File: src/rtl/pixel_writer_pkg.sv
// ============================================================================
//  pixel_writer_pkg
//  Shared screen geometry, colour and request types for the pixel writer.
//  Revision: 1.0
// ============================================================================
`default_nettype none

package pixel_writer_pkg;

    localparam int SCREEN_W = 320;
    localparam int SCREEN_H = 240;

    typedef logic [11:0] rgb444_t;

    localparam rgb444_t KEY_COLOUR_DEFAULT = 12'hF0F;

    typedef enum logic [1:0] {
        SRC_FLAT   = 2'd0,
        SRC_BBACK  = 2'd1,
        SRC_PLAYER = 2'd2,
        SRC_WIN    = 2'd3
    } rom_sel_t;

    // Request payload carried alongside the ROM access
    typedef struct packed {
        logic [8:0] x;
        logic [7:0] y;
        rgb444_t    c;
        rom_sel_t   src;
    } pix_req_t;

    localparam int PIX_REQ_W = $bits(pix_req_t);

endpackage

`default_nettype wire

File: src/rtl/pw_delay_line.sv
// ============================================================================
//  pw_delay_line
//  DEPTH-stage shift register for a valid bit plus W-bit payload. Only the
//  valid bits are reset; the payload is don't-care whenever its valid is low.
//  Revision: 1.0
// ============================================================================
`default_nettype none

module pw_delay_line #(
    parameter int DEPTH = 2,
    parameter int W     = 8
) (
    input  logic         clk,
    input  logic         reset,
    input  logic         valid_i,
    input  logic [W-1:0] data_i,
    output logic         valid_o,
    output logic [W-1:0] data_o,
    output logic         any_valid_o
);

    logic [DEPTH-1:0] valid_q;
    logic [W-1:0]     data_q [DEPTH];

    // Shift valid bits one stage per clock; reset drops everything in flight
    always_ff @(posedge clk or posedge reset) begin
        if (reset) begin
            valid_q <= '0;
        end else begin
            valid_q[0] <= valid_i;
            for (int i = 1; i < DEPTH; i++) begin
                valid_q[i] <= valid_q[i-1];
            end
        end
    end

    // Shift payload alongside the valid bits
    always_ff @(posedge clk) begin
        data_q[0] <= data_i;
        for (int i = 1; i < DEPTH; i++) begin
            data_q[i] <= data_q[i-1];
        end
    end

    assign valid_o     = valid_q[DEPTH-1];
    assign data_o      = data_q[DEPTH-1];
    assign any_valid_o = |valid_q;

endmodule

`default_nettype wire

File: src/rtl/pixel_writer.sv
// ============================================================================
//  pixel_writer
//  Final draw stage: drives sprite/background ROM addresses, realigns each
//  pixel request with its ROM data, selects the colour and issues a
//  registered VGA write. One pixel per clock, latency ROM_LAT+1.
//  Optional build macro: PIXEL_WRITER_KEY_EN (colour-key transparency on
//  player and win-banner sprites).
//  Revision: 1.0
// ============================================================================
`default_nettype none

module pixel_writer
    import pixel_writer_pkg::*;
#(
    parameter int      ROM_LAT    = 2,
    parameter rgb444_t KEY_COLOUR = KEY_COLOUR_DEFAULT,
    parameter int      CNT_W      = 17
) (
    input  logic             clk,
    input  logic             reset,
    input  logic             plot,
    input  logic [8:0]       x,
    input  logic [7:0]       y,
    input  logic [11:0]      c,
    input  logic [1:0]       select_rom,
    input  logic             ld_bback,
    input  logic [16:0]      bback_addr,
    input  logic [14:0]      w_addr,
    input  logic [7:0]       p_addr,
    output logic [16:0]      bback_rom_addr,
    output logic [14:0]      w_rom_addr,
    output logic [7:0]       p_rom_addr,
    input  logic [11:0]      bback_q,
    input  logic [11:0]      w_q,
    input  logic [11:0]      p_q,
    output logic [8:0]       vga_x,
    output logic [7:0]       vga_y,
    output logic [11:0]      vga_colour,
    output logic             vga_plot,
    output logic [CNT_W-1:0] pix_count,
    output logic             busy
);

`ifdef PIXEL_WRITER_KEY_EN
    localparam logic KEY_EN = 1'b1;
`else
    localparam logic KEY_EN = 1'b0;
`endif

    // ROM addresses go straight through so the ROM sees them in the request cycle
    assign bback_rom_addr = bback_addr;
    assign w_rom_addr     = w_addr;
    assign p_rom_addr     = p_addr;

    // Erase requests force the board background regardless of select_rom
    rom_sel_t src_in;
    pix_req_t req_in;
    pix_req_t req_dl;
    logic     valid_dl;
    logic     any_valid_dl;

    assign src_in = ld_bback ? SRC_BBACK : rom_sel_t'(select_rom);
    assign req_in = '{x: x, y: y, c: c, src: src_in};

    pw_delay_line #(
        .DEPTH (ROM_LAT),
        .W     (PIX_REQ_W)
    ) u_delay (
        .clk         (clk),
        .reset       (reset),
        .valid_i     (plot),
        .data_i      (req_in),
        .valid_o     (valid_dl),
        .data_o      (req_dl),
        .any_valid_o (any_valid_dl)
    );

    logic             out_valid_q;
    logic             vga_plot_q,   vga_plot_d;
    logic [8:0]       vga_x_q,      vga_x_d;
    logic [7:0]       vga_y_q,      vga_y_d;
    rgb444_t          vga_colour_q, vga_colour_d;
    logic [CNT_W-1:0] pix_count_q,  pix_count_d;
    rgb444_t          colour_sel;
    logic             in_range;
    logic             keyed;

    // Choose the final colour by the source resolved when the request entered
    always_comb begin
        colour_sel = req_dl.c;
        case (req_dl.src)
            SRC_FLAT:   colour_sel = req_dl.c;
            SRC_BBACK:  colour_sel = bback_q;
            SRC_PLAYER: colour_sel = p_q;
            SRC_WIN:    colour_sel = w_q;
            default:    colour_sel = req_dl.c;
        endcase
    end

    // Decide whether the aligned request becomes a real write and compute next outputs
    always_comb begin
        in_range     = (req_dl.x < 9'(SCREEN_W)) && (req_dl.y < 8'(SCREEN_H));
        keyed        = KEY_EN
                       && ((req_dl.src == SRC_PLAYER) || (req_dl.src == SRC_WIN))
                       && (colour_sel == KEY_COLOUR);
        vga_plot_d   = valid_dl && in_range && !keyed;
        vga_x_d      = valid_dl ? req_dl.x   : vga_x_q;
        vga_y_d      = valid_dl ? req_dl.y   : vga_y_q;
        vga_colour_d = valid_dl ? colour_sel : vga_colour_q;
        pix_count_d  = (vga_plot_d && (pix_count_q != '1)) ? pix_count_q + CNT_W'(1)
                                                           : pix_count_q;
    end

    // Output stage: register VGA write and the saturating pixel counter
    always_ff @(posedge clk or posedge reset) begin
        if (reset) begin
            out_valid_q  <= 1'b0;
            vga_plot_q   <= 1'b0;
            vga_x_q      <= '0;
            vga_y_q      <= '0;
            vga_colour_q <= '0;
            pix_count_q  <= '0;
        end else begin
            out_valid_q  <= valid_dl;
            vga_plot_q   <= vga_plot_d;
            vga_x_q      <= vga_x_d;
            vga_y_q      <= vga_y_d;
            vga_colour_q <= vga_colour_d;
            pix_count_q  <= pix_count_d;
        end
    end

    assign vga_plot   = vga_plot_q;
    assign vga_x      = vga_x_q;
    assign vga_y      = vga_y_q;
    assign vga_colour = vga_colour_q;
    assign pix_count  = pix_count_q;
    assign busy       = any_valid_dl | out_valid_q;

endmodule

`default_nettype wire

File: config.mk
export PLATFORM = asap7
export DESIGN_NAME = pixel_writer
export DESIGN_NICKNAME = d
export VERILOG_FILES = /design/src/rtl/pixel_writer_pkg.sv /design/src/rtl/pw_delay_line.sv /design/src/rtl/pixel_writer.sv
export SDC_FILE = /design/constraint.sdc
export NUM_CORES = 1
export LEC_CHECK = 0
export BUFFER_PORTS_ARGS = -buffer_cell BUFx2_ASAP7_75t_R
export CAP_MARGIN = 15
export CORE_MARGIN = 1
export CORE_UTILIZATION = 44
export CORNER = BC
export DETAILED_ROUTE_END_ITERATION = 10
export HOLD_SLACK_MARGIN = 5.0
export MAX_ROUTING_LAYER = M5
export PLACE_DENSITY = 0.75
export SYNTH_ARGS = -nofsm -noshare
export SYNTH_HDL_FRONTEND = slang
export SYNTH_SLANG_ARGS = --single-unit
File: constraint.sdc
# times in ps, capacitances in fF
create_clock -name clk -period 180 [get_ports clk]
set_input_delay 36 -clock clk [delete_from_list [all_inputs] [get_ports clk]]
set_output_delay 36 -clock clk [all_outputs]
set_load 1 [all_outputs]
==> impl_metrics.csv, run 1 <==
group,metric,value,unit
clock_network,clk_pin_slew_worst_paths,22,ps
critical_path,cp.required,220,ps
pwr,netSwitchingPower,0.0005207,W
critical_path,timing_worst_setup_path_type,"reg2reg",
hold_path,hold-path-cell-count,3,
placement,io_port_bufs,118,
drt,postRouteWirelength,1133,um
timing,min_period,192.4,ps
clock_network,clockBufferDepth,2,
final_layout,final_common_cell,"BUFx2",
synth,synth_cell_types,28,
final_layout,final_core_util,0.6022,
floorplan,rows,43,
pwr,irDropWorstVdd,9.100,mV
drt,drc,0,
hold_path,timing.hold.worst.class,"in2reg",
global_routing,grt_remaining_overflow,0,
global_routing,global_route_wire_length_before_repair,1802,um
synth,postSynth.topFlopCell,"DFFHQNx1",
floorplan,floorplan.die.width,13.74,um
final_layout,antenna_cells,0,
critical_path,critical_path.n_buffers_inverters,0,
final_layout,area.growth.synth_to_final,34.45,%
clock_network,root_buffer,"BUFx4",
pwr,clockPowerShare,0.286,
synth,synth_area_per_cell,0.1501,um2
critical_path,r2r_start,"pix_count[12]",
pwr,total_power_per_unit_cell_area,23720,nW/um2
clock_network,tritoncts,"done",
critical_path,cpMaxStageDelayCell,"DFFASRHQNx1",
flow_run,timing.max_cap.violations,0,
run_status,violations,"setup timing",
critical_path,cpPeakStageDelay,46,ps
synth,postSynthRegisterBits,112,
floorplan,floorplan.die.height,13.74,um
floorplan,design.die.area,188.8,um2
clock_network,clock-sinks,112,
synth,synth-async-reset-ratio,0.4464,
timing,final-hold-violation-count,0,
drt,dr.pass1.iters,4,
final_layout,layout.cells.most_common_list,"206 x BUFx2, 90 x INVx1, 62 x DFFHQNx1",
timing,fin_ws,-12.43,ps
pwr,power_frac_comb,0.225,
timing,layout_worst_path_cycle_share,1.069,
drt,drtIter0Drc,59,
drt,detail_route.vias_per_cell,5.598,
synth,netlist_area_before_placement,60.65,um2
run_status,status,"complete, but fails checks",
placement,dpl.hpwl,818.7,um
timing,timing_worst_slew_pin_value,111.0,ps
floorplan,core_region,135.4,um2
critical_path,worst_path_most_repeated_cell,"OR5x1",
synth,synth_seq_area_share,0.6106,
hold_path,timing.hold.worst.start,"y[6]",
critical_path,worst-path-stages,5,
final_layout,final.fill_count,624,
global_routing,first_global_vias,4054,
floorplan,pin_count,199,
critical_path,startpoint,"pix_count[12]",
timing,timing.fmax,5197,MHz
timing,maxSlewViolCount,0,
synth,yosys_warnings,1,
pwr,report.power.total,0.001934,W
critical_path,worst-r2r-cell-count,5,
timing,finalSetupViolations,17,
placement,gp_congestion,0.5780,
global_routing,grt_start_max_net_pins,48,
critical_path,crit_path_start_kind,"flop",
final_layout,post_route_cells_drive_above_1_share,0.4916,
timing,fin_worst_skew,3.699,ps
pwr,total_leakage_power,42.40,nW
final_layout,fin_nets,761,
drt,drt-wirelength-per-cell,1.529,um
critical_path,critical_path.top_delay_family,"simple AND/OR/NAND/NOR gates",
timing,timing.slew.headroom,0.6532,
clock_network,worstSkewPairLatency,50,ps
clock_network,cts-buffers-inserted,9,
pwr,share_seq_of_total_power,0.490,
global_routing,grt_usage,0.09640,
drt,routed-via-count,4148,
pwr,p_sw_frac,0.2692,
clock_network,h_tree_depth,3,
critical_path,worstPathCellList,"OR5x1 -> OR5x1 -> NAND2x2 -> NOR2x1 -> XNOR2x2",
pwr,internal_power,0.001413,W
critical_path,timing.critical_path.arrival,232,ps
critical_path,setup.worst_path.end_class,"flop",
drt,antenna_violating_nets_post_route,0,
synth,postSynthCellCount,404,
floorplan,start_util,0.4479,
critical_path,critPathMaxFanout,8,
timing,rsz0062_at_grt,"true",
repair_timing:
| item | 4_1_cts | 5_1_grt |
|---|---|---|
| endpoints found under the hold margin | 43 | 22 |
| gates cloned | 0 | 0 |
| hold buffers | 65 | 22 |
| pin swaps | 4 | 8 |
| setup endpoints to repair | 18 | 36 |
| gates resized for setup | 4 | 5 |
| setup buffers | 4 | 3 |
final cells by class:
cell class	count	area, um2	share of cell area
clock inverters	1	0.07290	0.0008940
multi-input cells	149	15.94	0.1954
flip-flops and latches	112	37.03	0.4541
inverters	93	4.112	0.05042
clock buffers	15	1.881	0.02306
well taps	86	2.508	0.03075
tie cells	50	2.187	0.02682
repair buffers	235	17.82	0.2185
logic make-up (layout without fill, tap and decap cells):
group	count (synthesis)	in the layout	synth area share
AO/OA/AOI/OAI	67	67	0.1219
XOR/XNOR	12	12	0.03293
AND/OR/NAND/NOR	70	70	0.1079
buffers and inverters	142	344	0.1260
other	1	50	0.0007212
flip-flops	112	112	0.6106
state kept, by name, summed over array words and instances, names as in the netlist:
name,count
out_valid_q,1
pix_count,17
u_delay.data_q,62
vga_y,8
vga_plot,1
vga_colour,12
u_delay.valid_q,2
vga_x,9
worst reg2reg max path, delay by kind of cell, from the launching register on:
kind / cells / stage delay, ps
xor gates and xnor gates: 1 / 23
and+or+nand+nor: 4 / 114
DFF: 1 / 45
through the flow:
stage                     cells  setup TNS (ps)  cell area (um2)  hold WS [ps]  setup slack (ps)
after detailed placement    631          -172.4            72.46         28.38            -13.39
after global placement      631          -125.5            72.46         28.21            -10.46
final                       741          -152.5            81.55         7.323            -12.43
after global routing        741          -190.8            81.55         4.978            -14.07
after floorplan             453          -186.1            62.80         26.03            -14.31
after CTS                   716          -131.9            79.59         5.165            -10.18
path summary, 6_finish.rpt:
kind | slack [ps] | end
worst max-delay path | -12 | pix_count[8]
worst min-delay path | 7 | u_delay.data_q[0][20]
worst max register to register | -12 | pix_count[8]
worst min register to register | 26 | u_delay.data_q[0][61]
min in group asynchronous | 15 | vga_y[5]
max in group asynchronous | 107 | vga_x[5]
Yosys cell counts, types with 2 or more instances:
library cell / number / area share
OA21x2: 25 / 0.042
AND3x1: 2 / 0.0029
NAND2x1: 23 / 0.033
AND3x2: 2 / 0.0034
AOI21x1: 2 / 0.0038
DFFHQNx1: 62 / 0.30
BUFx2: 49 / 0.059
OA211x2: 6 / 0.012
XNOR2x2: 7 / 0.019
DFFASRHQNx1: 50 / 0.31
INVx1: 93 / 0.067
OR5x1: 4 / 0.0077
OR4x1: 5 / 0.0084
AO22x1: 6 / 0.013
OR3x1: 5 / 0.0072
AO21x1: 19 / 0.027
AND2x2: 17 / 0.025
NOR2x1: 6 / 0.0087
OR2x2: 2 / 0.0029
OAI21x1: 2 / 0.0038
AO222x2: 6 / 0.017
XNOR2x1: 5 / 0.014
power by group through the flow:
stage | clock [W] | combinational, W | sequential [W]
6_report | 0.000552 | 0.000435 | 0.000947
5_1_grt | 0.000584 | 0.000459 | 0.000952
4_1_cts | 0.000561 | 0.000419 | 0.000948
3_5_place_dp | 0 | 0.000383 | 0.000976
3_3_place_gp | 0 | 0.000377 | 0.000974
2_1_floorplan | 0 | 0.000233 | 0.000987
layer usage:
layer,track usage,vias up,wire length [um]
M1,-,1641,-
M2,0.1412,2109,373
M3,0.1478,273,541
M4,0.04412,125,159
M5,0.03085,0,58
M6,-,0,0
M7,-,-,0
No activity file was read; power rests on OpenSTA's default activity.
==> inputs of run 2 (changes only) <==
--- a/config.mk
+++ b/config.mk
@@ -8,12 +8,13 @@
 export BUFFER_PORTS_ARGS = -buffer_cell BUFx2_ASAP7_75t_R
 export CAP_MARGIN = 15
 export CORE_MARGIN = 1
-export CORE_UTILIZATION = 44
+export CORE_UTILIZATION = 49
 export CORNER = BC
 export DETAILED_ROUTE_END_ITERATION = 10
+export GPL_TIMING_DRIVEN = 0
 export HOLD_SLACK_MARGIN = 5.0
 export MAX_ROUTING_LAYER = M5
-export PLACE_DENSITY = 0.75
+export PLACE_DENSITY = 0.79
 export SYNTH_ARGS = -nofsm -noshare
 export SYNTH_HDL_FRONTEND = slang
 export SYNTH_SLANG_ARGS = --single-unit
==> constraint.sdc (replaced) <==
# times in ps, capacitances in fF
create_clock -name clk -period 215 [get_ports clk]
set_input_delay 43 -clock clk [delete_from_list [all_inputs] [get_ports clk]]
set_output_delay 43 -clock clk [all_outputs]
set_load 1 [all_outputs]
==> run 2 against run 1 <==
Cell count grew 4.9%. Hold slack got worse by 0.14 ps. Utilization up 10 points. Global-route usage increased by 2.0 points. Flip-flop and latch count did not move. Worst setup slack better by 20 ps. Fmax down 7.3%. Via count grew 3.8%. Sequential share of layout area down 1.3 points. The flow now finishes without violations. Critical endpoint is now pix_count[15]. Total power down 19%.
==> impl_metrics.csv, run 2 (synthesized netlist as in run 1, its figures left out) <==
group,metric,value,unit
run_status,status,"completed",
critical_path,r2r_start,"pix_count[5]",
floorplan,design.die.area,172.3,um2
timing,fin_worst_skew,3.442,ps
hold_path,timing.hold.worst.class,"in2reg",
global_routing,grt_remaining_overflow,0,
final_layout,layoutNonFillerInstCount,777,
timing,layout_worst_path_cycle_share,0.9658,
critical_path,startpoint,"pix_count[5]",
critical_path,timing.critical_path.arrival,243,ps
placement,place_inst,693,
drt,routed-via-count,4307,
clock_network,clk_pin_slew_worst_paths,23,ps
timing,rsz0062_at_grt,"false",
global_routing,global_route_wire_length_before_repair,2015,um
pwr,total_leakage_power,42.39,nW
clock_network,tritoncts,"done",
final_layout,final_common_cell,"BUFx2",
timing,setup_tns,0,ps
floorplan,rows,40,
final_layout,max_flop_register,"u_delay.data_q",
floorplan,pin_count,199,
final_layout,flip_flop_count_of_the_largest_register_all_copies_and_words_added,62,
critical_path,critPathMaxFanout,7,
timing,timing_worst_slew_pin_value,91.26,ps
critical_path,cp.required,250,ps
drt,postRouteWirelength,1236,um
floorplan,floorplan.die.width,13.13,um
drt,drtIter0Drc,56,
timing,final-hold-violation-count,0,
timing,maxSlewViolCount,0,
drt,detail_route.vias_per_cell,5.543,
clock_network,clock-sinks,112,
timing,timing.fmax,4816,MHz
final_layout,layout.cells.most_common_list,"270 x BUFx2, 93 x INVx1, 62 x DFFHQNx1",
global_routing,grt_usage,0.1162,
placement,gp_congestion,0.5911,
global_routing,grt_start_max_net_pins,22,
timing,finalSetupViolations,0,
drt,drt-wirelength-per-cell,1.591,um
clock_network,h_tree_depth,3,
flow_run,timing.max_cap.violations,0,
critical_path,worst-r2r-cell-count,5,
floorplan,floorplan.die.height,13.13,um
final_layout,antenna_cells,0,
final_layout,post_route_cells_drive_above_1_share,0.5179,
placement,dpl.hpwl,966.4,um
pwr,irDropWorstVdd,9.963,mV
critical_path,r2r_slack,7,ps
timing,timing.slew.headroom,0.7148,
floorplan,start_util,0.5073,
global_routing,first_global_vias,4524,
critical_path,timing.critical_path.to,"pix_count[15]",
critical_path,rr_endpoint,"pix_count[15]",
critical_path,crit_path_start_kind,"flop",
clock_network,worstSkewPairLatency,49,ps
final_layout,final.fill_count,563,
critical_path,timing_worst_setup_path_type,"reg2reg",
clock_network,root_buffer,"BUFx4",
pwr,total_power_per_unit_cell_area,18750,nW/um2
critical_path,setup.worst_path.end_class,"flop",
final_layout,final_core_util,0.7021,
drt,antenna_violating_nets_post_route,0,
pwr,report.power.total,0.001574,W
timing,min_period,207.6,ps
placement,io_port_bufs,158,
final_layout,area.growth.synth_to_final,38.39,%
final_layout,fin_nets,803,
placement,place_area,77.17,um2
clock_network,cts-buffers-inserted,9,
final_layout,final_design_area_no_fill,83.94,um2
floorplan,core_region,119.6,um2
drt,drc,0,
drt,dr.pass1.iters,4,
clock_network,clockBufferDepth,2,
==> run 2: cell count changes in the layout (fill, tap and decap cells not counted), sizes merged <==
cell,before,now
BUF,250,291
INV,94,95
==> run 2: cell type report <==
class,instances,area [um2],share of cell area
flip-flops and latches,112,37.03,0.4412
repair buffers,228,17.09,0.2036
multi-input cells,149,15.94,0.1899
inverters,93,4.068,0.04846
plain buffers,49,3.572,0.04256
well taps,80,2.333,0.02779
tie cells,50,2.187,0.02606
clock buffers,14,1.575,0.01876
clock inverters,2,0.1458,0.001737
==> run 2: where the power goes <==
group / internal (W) / switching [W] / total (W)
clock: 0.000176 / 0.000244 / 0.000420
combinational: 0.000196 / 0.000155 / 0.000351
sequential: 0.000764 / 0.0000384 / 0.000803
==> run 2: worst min path at each step <==
stage / startpoint / to / slack [ps] / cells after the start
finish: ld_bback / u_delay.data_q[0][0] / 7 / 2
global route: ld_bback / u_delay.data_q[0][0] / 5 / 2
CTS: ld_bback / u_delay.data_q[0][0] / 5 / 2
detailed placement: u_delay.data_q[0][0] / u_delay.data_q[0][31] / 28 / 1
global placement: u_delay.data_q[0][6] / u_delay.data_q[0][37] / 28 / 1
floorplan: u_delay.data_q[0][0] / u_delay.data_q[0][31] / 28 / 1
==> run 2: metrics by stage <==
stage | hold slack, ps | setup slack, ps
5_1_grt | 5.210 | 1.309
6_report | 7.179 | 7.364
4_1_cts | 5.247 | 0.6995
3_5_place_dp | 28.38 | 5.148
2_1_floorplan | 28.16 | 15.47
3_3_place_gp | 28.21 | 6.752
==> run 2: worst max-delay path: stages (launching register included) <==
cell and delay (ps):
DFFASRHQNx1 56, OR5x1 39, OR2x2 26, OR3x4 36
OR3x1 27, XNOR2x1 11
==> run 2: repair_timing <==
| action | 4_1_cts | 5_1_grt |
|---|---|---|
| pin swaps | 0 | 3 |
| endpoints found under the setup margin | 1 | 14 |
| hold endpoints to repair | 32 | 0 |
| setup buffers | 1 | 5 |
| resized for setup | 0 | 0 |
| hold buffers | 62 | 0 |
==> run 2: layer usage <==
metal	GRT usage	routed length, um
M4	0.05107	146
M2	0.1579	390
M6	-	0
M3	0.1790	588
M5	0.05242	111
M7	-	0
==> inputs of run 3 (changes only) <==
--- a/config.mk
+++ b/config.mk
@@ -14,7 +14,7 @@
 export GPL_TIMING_DRIVEN = 0
 export HOLD_SLACK_MARGIN = 5.0
 export MAX_ROUTING_LAYER = M5
-export PLACE_DENSITY = 0.79
+export PLACE_DENSITY = 0.82
 export SYNTH_ARGS = -nofsm -noshare
 export SYNTH_HDL_FRONTEND = slang
 export SYNTH_SLANG_ARGS = --single-unit
==> run 3 against run 2 <==
Clock power increased by 21%. Register-to-register slack got worse by 3 ps. Sequential power increased by 0.5%. Global-route usage about the same. Wire length unchanged. Via count decreased by 0.35%. Largest power group unchanged.
==> impl_metrics.csv, run 3 (synthesized netlist as in run 1, its figures left out) <==
group,metric,value,unit
drt,highest_routed_metal_layer,"M5",
pwr,share_seq_of_total_power,0.488,
placement,dpl.hpwl,972.4,um
drt,dr.pass1.iters,4,
final_layout,fin_nets,802,
critical_path,cp.required,251,ps
critical_path,setup.worst_path.end_class,"flop",
placement,io_port_bufs,158,
drt,drt-wirelength-per-cell,1.593,um
final_layout,layout.cells.most_common_list,"272 x BUFx2, 93 x INVx1, 62 x DFFHQNx1",
critical_path,critical_path.top_delay_family,"simple AND/OR/NAND/NOR gates",
final_layout,area.growth.synth_to_final,39.06,%
clock_network,clk_pin_slew_worst_paths,24,ps
critical_path,critPathMaxFanout,7,
pwr,internal_power,0.001197,W
final_layout,max_flop_register,"u_delay.data_q",
timing,setup_tns,0,ps
pwr,total_leakage_power,42.86,nW
final_layout,antenna_cells,0,
pwr,p_sw_frac,0.2756,
drt,route.layer.m2.wl,372,um
run_status,status,"completed",
critical_path,timing.critical_path.arrival,246,ps
final_layout,post_route_cells_drive_above_1_share,0.5172,
critical_path,worstPathCellList,"OR5x1 -> OR2x2 -> OR3x4 -> OR3x1 -> XNOR2x1",
floorplan,start_util,0.5073,
pwr,total_power_per_unit_cell_area,19590,nW/um2
critical_path,worst-path-stages,5,
drt,routed-via-count,4292,
global_routing,grt_remaining_overflow,0,
pwr,irDropWorstVdd,12.22,mV
placement,gp_congestion,0.5884,
drt,postRouteWirelength,1236,um
clock_network,clockBufferDepth,2,
hold_path,hold-path-cell-count,3,
timing,rsz0062_at_grt,"false",
timing,fin_ws,4.756,ps
flow_run,timing.max_cap.violations,0,
placement,dp_worst_setup_slack,4.322,ps
timing,min_period,210.2,ps
floorplan,design.die.area,172.3,um2
drt,detail_route.vias_per_cell,5.531,
critical_path,cpMaxStageDelayCell,"DFFASRHQNx1",
timing,finalSetupViolations,0,
critical_path,r2r_slack,5,ps
drt,drc,0,
global_routing,grt_usage,0.1158,
hold_path,timing.hold.worst.class,"in2reg",
timing,final-hold-violation-count,0,
clock_network,worstSkewPairLatency,50,ps
clock_network,tritoncts,"done",
pwr,clockPowerShare,0.308,
floorplan,pin_count,199,
final_layout,final_core_util,0.7055,
critical_path,critical_path.n_buffers_inverters,0,
critical_path,worst-r2r-cell-count,5,
pwr,power_frac_comb,0.204,
drt,drtIter0Drc,74,
drt,antenna_violating_nets_post_route,0,
timing,layout_worst_path_cycle_share,0.9779,
timing,maxSlewViolCount,0,
critical_path,cpPeakStageDelay,59,ps
pwr,netSwitchingPower,0.0004555,W
clock_network,clock-sinks,112,
global_routing,grt_start_max_net_pins,23,
clock_network,cts-buffers-inserted,9,
global_routing,first_global_vias,4526,
drt,routed-wl-m3,611,um
clock_network,h_tree_depth,3,
final_layout,flip_flop_count_of_the_largest_register_all_copies_and_words_added,62,
drt,wl_m4,148,um
critical_path,timing_worst_setup_path_type,"reg2reg",
timing,fin_worst_skew,3.461,ps
floorplan,floorplan.die.width,13.13,um
floorplan,core_region,119.6,um2
global_routing,global_route_wire_length_before_repair,1996,um
clock_network,cts-resized-gates,0,
timing,timing_worst_slew_pin_value,69.82,ps
pwr,report.power.total,0.001653,W
timing,timing.fmax,4756,MHz
floorplan,rows,40,
critical_path,crit_path_start_kind,"flop",
final_layout,final_common_cell,"BUFx2",
floorplan,floorplan.die.height,13.13,um
clock_network,root_buffer,"BUFx4",
timing,timing.slew.headroom,0.7818,
-- run 3: cell count changes in the layout (fill, tap and decap cells not counted) --
| cell | before | now |
|---|---|---|
| BUFx2 | 270 | 272 |
| BUFx24 | 0 | 2 |
| BUFx3 | 6 | 3 |
| BUFx12 | 1 | 0 |
| INVx5 | 0 | 3 |
| BUFx4f | 3 | 0 |
| INVx3 | 2 | 1 |
-- run 3: final timing paths --
path,start,endpoint
hold reg to reg,u_delay.data_q[0][28],u_delay.data_q[0][59]
min in group asynchronous,reset,vga_y[6]
setup / recovery,pix_count[4],pix_count[15]
max in group asynchronous,reset,vga_y[0]
setup reg to reg,pix_count[4],pix_count[15]
hold / removal,ld_bback,u_delay.data_q[0][1]
-- run 3: what timing repair did --
item	4_1_cts	5_1_grt
pin swaps	0	0
setup endpoints to repair	2	6
endpoints found under the hold margin	38	0
hold buffers	64	0
setup buffers	2	1
-- run 3: through the flow --
stage | hold slack (ps) | std cells | cell area [um2]
after floorplan | 28.16 | 453 | 62.80
after global placement | 28.22 | 691 | 76.65
after detailed placement | 28.41 | 693 | 77.17
after CTS | 7.993 | 775 | 84.26
after global routing | 8.107 | 776 | 84.35
final | 9.744 | 776 | 84.35
-- run 3: metal layers --
layer,vias to the layer above,global-route usage
M1,1720,-
M2,2130,0.1499
M3,314,0.1861
M4,128,0.04701
M5,0,0.05405
M6,0,-
M7,-,-
-- run 3: final cells by class --
type | count | area [um2]
Tap cell | 80 | 2.333
Multi-Input combinational cell | 149 | 15.94
Tie cell | 50 | 2.187
Sequential cell | 112 | 37.03
Buffer | 49 | 3.572
Inverter | 93 | 4.068
Clock buffer | 12 | 1.866
Timing Repair Buffer | 227 | 16.97
Clock inverter | 4 | 0.3791
Fill cell | 558 | 35.21
-- run 3: power groups by stage --
stage | sequential (W) | clock (W) | combinational [W]
after floorplan | 0.000827 | 0 | 0.000195
final | 0.000807 | 0.000508 | 0.000337
after global routing | 0.000812 | 0.000533 | 0.000357
after detailed placement | 0.000831 | 0 | 0.000311
after CTS | 0.000807 | 0.000512 | 0.000338
after global placement | 0.000830 | 0 | 0.000302
-- run 3: tightest hold or removal path: stages --
cell and delay (ps):
BUFx2 11, INVx1 5, AND2x2 14
